File: src/rtl/regressive_counter.sv
// Countdown timer: loads a 4-bit seconds value, decrements once per second while
// start is high, drives an active-low 7-segment digit and a completion flag.
module regressive_counter #(
  parameter int CLOCKS_PER_SECOND = 50000000,
  parameter int PRESCALER_WIDTH   = 26
) (
  input  logic       clock,
  input  logic       reset,
  input  logic [3:0] seconds_period,
  input  logic       start,
  output logic [6:0] hex5_seconds_left,
  output logic       ledr9_finished
);

  localparam logic [PRESCALER_WIDTH-1:0] PRESCALE_LAST = PRESCALER_WIDTH'(CLOCKS_PER_SECOND - 1);
  localparam logic [PRESCALER_WIDTH-1:0] PRESCALE_ONE  = PRESCALER_WIDTH'(1);

  typedef enum logic [1:0] {
    ST_IDLE  = 2'd0,
    ST_RUN   = 2'd1,
    ST_PAUSE = 2'd2
  } state_t;

  state_t                     r_state;
  state_t                     w_state_next;
  logic [PRESCALER_WIDTH-1:0] r_prescaler;
  logic [PRESCALER_WIDTH-1:0] w_prescaler_next;
  logic [3:0]                 r_count;
  logic [3:0]                 w_count_next;
  logic                       r_finished;
  logic                       w_finished_next;
  logic                       w_tick;

  // Active-low segment pattern, bit0 = a ... bit6 = g.
  function automatic logic [6:0] seg7_decode(input logic [3:0] value);
    logic [6:0] pattern;
    case (value)
      4'h0:    pattern = 7'b1000000;
      4'h1:    pattern = 7'b1111001;
      4'h2:    pattern = 7'b0100100;
      4'h3:    pattern = 7'b0110000;
      4'h4:    pattern = 7'b0011001;
      4'h5:    pattern = 7'b0010010;
      4'h6:    pattern = 7'b0000010;
      4'h7:    pattern = 7'b1111000;
      4'h8:    pattern = 7'b0000000;
      4'h9:    pattern = 7'b0010000;
      4'hA:    pattern = 7'b0001000;
      4'hB:    pattern = 7'b0000011;
      4'hC:    pattern = 7'b1000110;
      4'hD:    pattern = 7'b0100001;
      4'hE:    pattern = 7'b0000110;
      4'hF:    pattern = 7'b0001110;
      default: pattern = 7'b1111111;
    endcase
    return pattern;
  endfunction

  // State, prescaler, count and finished-flag registers with synchronous reset.
  always_ff @(posedge clock) begin
    if (reset) begin
      r_state     <= ST_IDLE;
      r_prescaler <= '0;
      r_count     <= seconds_period;
      r_finished  <= 1'b0;
    end else begin
      r_state     <= w_state_next;
      r_prescaler <= w_prescaler_next;
      r_count     <= w_count_next;
      r_finished  <= w_finished_next;
    end
  end

  // Next-state, prescaler and count logic.
  always_comb begin
    w_state_next     = r_state;
    w_prescaler_next = r_prescaler;
    w_count_next     = r_count;
    w_tick           = 1'b0;
    case (r_state)
      ST_IDLE: begin
        w_prescaler_next = '0;
        w_count_next     = seconds_period;
        if (start) begin
          w_state_next = ST_RUN;
        end else begin
          w_state_next = ST_IDLE;
        end
      end
      ST_RUN: begin
        if (!start) begin
          // Leaving RUN takes no tick, so the partial second is preserved.
          w_state_next = ST_PAUSE;
        end else begin
          w_state_next = ST_RUN;
          if (r_prescaler == PRESCALE_LAST) begin
            w_tick           = 1'b1;
            w_prescaler_next = '0;
          end else begin
            w_prescaler_next = r_prescaler + PRESCALE_ONE;
          end
          if (w_tick) begin
            if (r_count != 4'd0) begin
              w_count_next = r_count - 4'd1;
            end else begin
              w_count_next = seconds_period;
            end
          end else begin
            w_count_next = r_count;
          end
        end
      end
      ST_PAUSE: begin
        if (start) begin
          w_state_next = ST_RUN;
        end else begin
          w_state_next = ST_PAUSE;
        end
      end
      default: begin
        w_state_next     = ST_IDLE;
        w_prescaler_next = '0;
        w_count_next     = seconds_period;
      end
    endcase
    w_finished_next = (w_state_next != ST_IDLE) && (w_count_next == 4'd0);
  end

  assign hex5_seconds_left = seg7_decode(r_count);
  assign ledr9_finished    = r_finished;

endmodule

File: config.mk
export PLATFORM = ihp-sg13g2
export DESIGN_NAME = regressive_counter
export DESIGN_NICKNAME = d
export VERILOG_FILES = /design/src/rtl/regressive_counter.sv
export SDC_FILE = /design/constraint.sdc
export NUM_CORES = 1
export LEC_CHECK = 0
export BUFFER_PORTS_ARGS = -buffer_cell sg13g2_buf_2
export CAP_MARGIN = 20
export CORE_UTILIZATION = 55
export DETAILED_ROUTE_END_ITERATION = 12
export PLACE_DENSITY = 0.79
export SLEW_MARGIN = 15
export SYNTH_ARGS = -nofsm -noshare
export SYNTH_HDL_FRONTEND = slang
export SYNTH_SLANG_ARGS = --single-unit
export TNS_END_PERCENT = 10
File: constraint.sdc
create_clock -name clock -period 4.4 [get_ports clock]
set_input_delay 1.1 -clock clock [delete_from_list [all_inputs] [get_ports clock]]
set_output_delay 1.1 -clock clock [all_outputs]
set_load 0.005 [all_outputs]
==> results by group, run 1 <==
STA
  • Relative slew slack: 81.1%
  • Slew Limit Fails: 0
  • Min Clock Period, post-route: 2.58 ns
  • Final setup vio count: 0
  • Actual slew at the worst max-slew pin: 0.473 ns
  • Clock Skews: 0.00718 ns
  • Hold Worst Slack: 0.319 ns
  • Fin Setup TNS: 0 ns
  • RSZ-0062 raised after global routing: false
  • Max-fanout violation count: 0
  • Setup ws final: 1.82 ns
  • Maximum clock frequency: 0.388 GHz
  • Final hold vios: 0
  • Tcrit/Tclk final: 58.5%

Placed design
  • Pre-CTS setup slack: 1.60 ns
  • IO buf count: 14
  • Final HPWL DP: 6600 µm
  • GPL Wtd Cong: 0.533
  • Dpl cells: 389
  • Placed Area: 5100 µm²

Drt
  • WL Metal4: 328 µm
  • Initial drt markers: 114
  • WL/cell: 21.1 µm
  • Drt drc: 0
  • Via Count: 2478
  • Initial DRT Pass Iterations: 4
  • Final wirelength: 8410 µm
  • ANT nets after route: 0
  • Routed wl Metal3: 3730 µm
  • DR vias/cell: 6.23
  • DRT Metal2 WL: 4360 µm

Power
  • Leakage: 209 nW
  • Sw power: 0.138 mW
  • Power per Cell Area: 146 nW/µm²
  • Comb pwr share: 11.8%
  • Clk network pwr share: 20.0%
  • VDD IR max: 1.78 mV
  • Switching part of the total power: 18.2%
  • Internal power: 0.624 mW
  • Flop pwr share: 68.3%

Clock tree
  • Clock-pin slew on the worst setup and hold paths: 0.04 ns
  • Worst skew pair latency: 0.23 ns
  • Post-CTS setup buffer count: 0
  • CTS Hold Bufs: 0
  • Htree depth: 3
  • Max Buffers Root-to-Sink: 2
  • Clock Tree Root: buf_4
  • CTS tree: built
  • CTS Buf Count: 9
  • Cts repair resizes: 0
  • CTS sink cnt: 40

Logic synthesis
  • Area contributors post-synth: dfrbpq_1 42%, a21oi_1 7.2%, o21ai_1 6.2%
  • Avg Cell Area, Syn: 14.0 µm²
  • Sequential area share after synthesis: 41.8%
  • Simple-Gate Fraction of Synth Area: 30.8%
  • Most numerous cell in the Yosys netlist: dfrbpq_1
  • Post-synthesis mux area share: 1.16%
  • Yosys top cell by area: dfrbpq_1
  • Mapped cell area: 4690 µm²
  • Compound-Gate Fraction of Synth Area: 17.8%
  • Main synth FF type: dfrbpq_1
  • Post-synth top cells: 40 x dfrbpq_1, 37 x a21oi_1, 35 x nor2_1, 32 x o21ai_1, 24 x inv_1
  • Distinct cells, synth: 32
  • Synth warnings: 1
  • Yosys reg bits: 40
  • Post-synth top area share: 41.8%
  • Post-Syn Instances: 335
  • Main combinational cell family by area after synthesis: simple AND/OR/NAND/NOR gates
  • Xor/xnor share of the synthesized area: 3.09%

Cells and area
  • Multi-input logic area: 2480 µm²
  • Reg area: 1960 µm²
  • # nets final: 407
  • Fillers: 452
  • Post-route cell area: 5230 µm²
  • Non-Filler Instances: 398
  • Layout cell share with drive strength beyond 1: 7.29%
  • Area grow syn2layout: 11.6%
  • # diodes: 0

Setup path
  • Critical Path Fanout Max: 7
  • Worst path required time: 4.50 ns
  • CP Data Arrival Time: 2.67 ns
  • Nature of the critical path endpoint: flip-flop
  • CP Launch Type: input port
  • Critical path class: in -> reg

Floorplanning
  • Initial core utilization: 56.4%
  • Die Span Y: 127 µm
  • Placement row count: 24
  • Tap cells: 0
  • Die footprint: 16200 µm²
  • Area of the core: 8320 µm²
  • I/O Pins: 15
  • Chip width: 127 µm

GRT
  • Global-route wire length before repair: 13900 µm
  • Number of global-route vias before repair: 2400
  • Pin count of the biggest net entering global routing: 9
  • Initial antenna violation count: 0
  • Grt ovf: 0
  • Total track usage: 7.51%

Flow run
  • Max-Cap Viols: 0

Hold path
  • HP Class: reg -> reg

Outcome
  • Outcome: completed
worst paths after layout:
kind,from,to,slack [ns],depth (start not counted)
max,start,hex5_seconds_left[0],1.82,9
min,r_prescaler[14],r_prescaler[14],0.32,2
max reg2reg,r_prescaler[13],hex5_seconds_left[3],2.29,9
min reg2reg,r_prescaler[14],r_prescaler[14],0.32,2
through the flow:
step / total power, mW / utilization, %
2_1_floorplan: 0.584 / -
3_3_place_gp: 0.613 / 61.3
3_5_place_dp: 0.614 / 61.3
4_1_cts: 0.768 / 62.9
5_1_grt: 0.792 / 62.9
6_report: 0.762 / 62.9
cell families (layout without fill, tap and decap cells):
kind of cell,count (synthesis),after routing
AOI/OAI and AO/OA,86,86
xor gates and xnor gates,10,10
buffers and inverters,39,63
DFF,40,40
muxes,3,3
other,1,40
and+or+nand+nor,156,156
layout by cell type, fill, tap and decap left out, types with 3 or more instances in the layout:
cell | netlist | routed
tiehi | 1 | 40
a22oi_1 | 8 | 8
nand3_1 | 11 | 11
and2_1 | 14 | 14
nor2b_1 | 8 | 8
xor2_1 | 5 | 5
a21oi_1 | 37 | 37
mux2_1 | 3 | 3
nand3b_1 | 4 | 4
or3_1 | 4 | 4
a21o_1 | 4 | 4
dfrbpq_1 | 40 | 40
nor3_1 | 15 | 15
or2_1 | 4 | 4
nand4_1 | 9 | 9
inv_1 | 24 | 24
buf_4 | 0 | 9
buf_1 | 12 | 16
o21ai_1 | 32 | 32
nand2_1 | 23 | 23
a221oi_1 | 5 | 5
nand2b_1 | 10 | 10
nor4_1 | 8 | 8
nor2_1 | 35 | 35
buf_2 | 3 | 14
xnor2_1 | 5 | 5
worst max-delay path: stages:
cell and delay (ns):
buf_2 0.09, inv_1 0.07, or4_1 0.27, nor4_1 0.20, a21oi_1 0.12, a221oi_1 0.35, buf_1 0.21, mux2_1 0.19
o21ai_1 0.08
power by group through the flow:
stage	logic [mW]	clock network [mW]	registers, mW
2_1_floorplan	0.0602	0	0.524
3_3_place_gp	0.0871	0	0.526
3_5_place_dp	0.0883	0	0.526
4_1_cts	0.0887	0.160	0.520
5_1_grt	0.0992	0.171	0.521
6_report	0.0896	0.152	0.520
final cells by class:
cell class / instances / share of cell area, %
clock buffer: 9 / 2.50
inverter: 24 / 2.50
multi-input combinational: 255 / 47.4
sequential: 40 / 37.4
tie: 40 / 5.55
timing repair buffer: 30 / 4.65
flip-flops by register name, summed over array words and instances, names as in the netlist:
| signal | flops |
|---|---|
| hex5_seconds_left | 7 |
| ledr9_finished | 1 |
| r_count | 4 |
| r_prescaler | 26 |
| r_state | 2 |
layer usage:
metal	share of wire (%)	global-route usage [%]	vias to the layer above
Metal1	-	-	1290
Metal2	52	19.6	1110
Metal4	3.9	0.0296	0
Metal5	0	0	-
Metal3	44	11.4	78
Note: power is estimated with default switching activity, not from simulation.
==> inputs of run 2 (changes only) <==
- clock period: 4.4 -> 2.7 ns (I/O delays scaled with it)
==> run 2 against run 1 <==
Compared with the run above:
- global-route usage hardly changed
- setup slack worse by 1.4 ns
- clock skew hardly changed
- non-clock buffer count is 1 higher
- utilization is 0.087 points higher
- hold slack hardly changed
- clock-buffer cell count stayed put
- flip-flop and latch count stayed put
- critical path depth is 1 higher
- largest power group unchanged
- via count is 0.40% lower
- largest cell class unchanged
- sequential power is 63% higher
- die area stayed put
==> results by group, run 2 (synthesized netlist as in run 1, its figures left out) <==
STA
  • Final setup vio count: 0 (unchanged)
  • Max-fanout violation count: 0 (unchanged)
  • Setup ws final: 0.416 ns (-1.41 ns)
  • Hold Worst Slack: 0.319 ns (-0.0000930 ns)
  • Actual slew at the worst max-slew pin: 0.525 ns (+0.0522 ns)
  • Min Clock Period, post-route: 2.28 ns
  • RSZ-0062 raised after global routing: false
  • Tcrit/Tclk final: 84.6%
  • Clock Skews: 0.00739 ns (+0.000215 ns)
  • Relative slew slack: 79.1% (-2.1 points)
  • Maximum clock frequency: 0.438 GHz
  • Slew Limit Fails: 0 (unchanged)
  • Fin Setup TNS: 0 ns (unchanged)
  • Final hold vios: 0 (unchanged)

Cells and area
  • Fillers: 440 (-2.7%)
  • # nets final: 408 (+0.25%)
  • Most frequent cells in the layout: 40 x dfrbpq_1, 40 x tiehi, 37 x a21oi_1, 35 x nor2_1, 32 x o21ai_1
  • Area grow syn2layout: 11.7%
  • Max reg flops: 26 (unchanged)
  • Multi-input logic area: 2480 µm² (unchanged)
  • # diodes: 0 (unchanged)
  • Final Core Density: 63.0% (+0.087 points)
  • Reg area: 1960 µm² (unchanged)
  • Top reg by flops: r_prescaler
  • Layout cell share with drive strength beyond 1: 7.27% (-0.018 points)

Setup path
  • CP top delay family: simple AND/OR/NAND/NOR gates
  • Reg2reg start: r_prescaler[13]
  • Worst r2r path cells: 9 (unchanged)
  • CP peak stage delay: 0.45 ns (+0.10 ns)
  • Nature of the critical path endpoint: flip-flop
  • CP Launch Type: input port
  • Worst R2R Setup Slack: 0.47 ns (-1.82 ns)
  • Crit path cell chain: buf_2, inv_1, or4_1, nor4_1, a21oi_1, a221oi_1, buf_1, nand2b_1, or2_1, o21ai_1
  • Worst path required time: 2.78 ns (-1.72 ns)
  • WP buf/inv: 3 (unchanged)
  • Critical path class: in -> reg
  • Slowest-stage cell, CP: a221oi_1
  • CP Data Arrival Time: 2.36 ns (-0.31 ns)
  • Critical Path Fanout Max: 8 (+1)
  • FF-to-FF End: hex5_seconds_left[5]

GRT
  • Number of global-route vias before repair: 2394 (-0.25%)
  • Global-route wire length before repair: 13800 µm (-0.10%)
  • Pin count of the biggest net entering global routing: 9 (unchanged)
  • Grt ovf: 0 (unchanged)
  • Initial antenna violation count: 0 (unchanged)
  • Total track usage: 7.49% (-0.019 points)

Drt
  • Initial drt markers: 203 (+78%)
  • DR vias/cell: 6.19 (-0.65%)
  • Drt drc: 0 (unchanged)
  • WL Metal4: 450 µm (+37%)
  • Via Count: 2468 (-0.40%)
  • Initial DRT Pass Iterations: 4 (unchanged)
  • Final wirelength: 8470 µm (+0.70%)
  • WL/cell: 21.2 µm (+0.45%)
  • ANT nets after route: 0 (unchanged)
  • Routed wl Metal3: 3720 µm (-0.11%)
  • DRT Metal2 WL: 4300 µm (-1.3%)

Power
  • Leakage: 212 nW (+1.4%)
  • Power per Cell Area: 238 nW/µm² (+64%)
  • VDD IR max: 1.73 mV (-3.0%)

Floorplanning
  • Die footprint: 16200 µm² (unchanged)
  • I/O Pins: 15 (unchanged)
  • Chip width: 127 µm (unchanged)
  • Tap cells: 0 (unchanged)
  • Placement row count: 24 (unchanged)
  • Initial core utilization: 56.4% (unchanged)
  • Area of the core: 8320 µm² (unchanged)
  • Die Span Y: 127 µm (unchanged)

Hold path
  • HP Class: reg -> reg
  • Hold depth: 2 (unchanged)
  • Worst Min Path Start: r_prescaler[14]
  • Worst Hold Endpoint: r_prescaler[14]

Clock tree
  • CTS sink cnt: 40 (unchanged)
  • Htree depth: 3 (unchanged)
  • CTS Hold Bufs: 0 (unchanged)
  • Clock Tree Root: buf_4
  • CTS Buf Count: 9 (unchanged)
  • Max Buffers Root-to-Sink: 2 (unchanged)
  • Worst skew pair latency: 0.23 ns (about the same)
  • Cts repair resizes: 0 (unchanged)
  • Post-CTS setup buffer count: 0 (unchanged)
  • Clock-pin slew on the worst setup and hold paths: 0.04 ns (about the same)
  • CTS tree: built

Placed design
  • GPL Wtd Cong: 0.492 (-7.7%)
  • Final HPWL DP: 6360 µm (-3.7%)
  • Pre-CTS setup slack: 0.257 ns (-1.34 ns)
  • IO buf count: 14 (unchanged)

Outcome
  • Outcome: completed

Flow run
  • Max-Cap Viols: 0 (unchanged)
run 2: cell count changes in the layout (fill, tap and decap cells not counted):
| cell | before | now |
|---|---|---|
| buf_1 | 16 | 17 |
run 2: layer usage:
| metal | GRT usage, % | vias to the layer above | part of all wire, % |
|---|---|---|---|
| Metal5 | 0 | - | 0 |
| Metal4 | 0.414 | 0 | 5.3 |
| Metal3 | 11.7 | 85 | 44 |
| Metal2 | 18.7 | 1092 | 51 |
| Metal1 | - | 1291 | - |
run 2: through the flow:
step	total power, mW	std cells	cell area (µm²)
3_5_place_dp	1.00	390	5110
5_1_grt	1.30	399	5240
4_1_cts	1.25	399	5240
3_3_place_gp	0.998	390	5110
2_1_floorplan	0.952	374	4970
6_report	1.25	399	5240
run 2: layout make-up:
class | count | share of cell area (%)
clock buffers | 9 | 2.49
tie cells | 40 | 5.54
multi-input cells | 255 | 47.3
inverters | 24 | 2.49
flip-flops and latches | 40 | 37.4
repair buffers | 31 | 4.78
run 2: worst max path at each step:
stage / start / to / slack [ns] / cells after the start
finish: start / hex5_seconds_left[5] / 0.42 / 10
global placement: start / hex5_seconds_left[5] / 0.37 / 10
detailed placement: start / hex5_seconds_left[5] / 0.26 / 10
CTS: start / hex5_seconds_left[5] / 0.49 / 10
floorplan: start / hex5_seconds_left[0] / 0.61 / 10
global route: r_prescaler[13] / hex5_seconds_left[0] / 0.27 / 9
run 2: worst reg2reg max path: stages (launching register included):
cell and delay [ns]:
dfrbpq_1 0.23, and2_2 0.15, nand4_1 0.24, nor4_2 0.34, nand3_1 0.22, a221oi_1 0.49
buf_1 0.20, nand2b_1 0.09, or2_1 0.07, o21ai_1 0.06
run 2: power breakdown:
| part | switching (mW) | internal [mW] |
|---|---|---|
| Sequential | 0.0108 | 0.836 |
| Clock | 0.132 | 0.122 |
| Combinational | 0.0886 | 0.0584 |
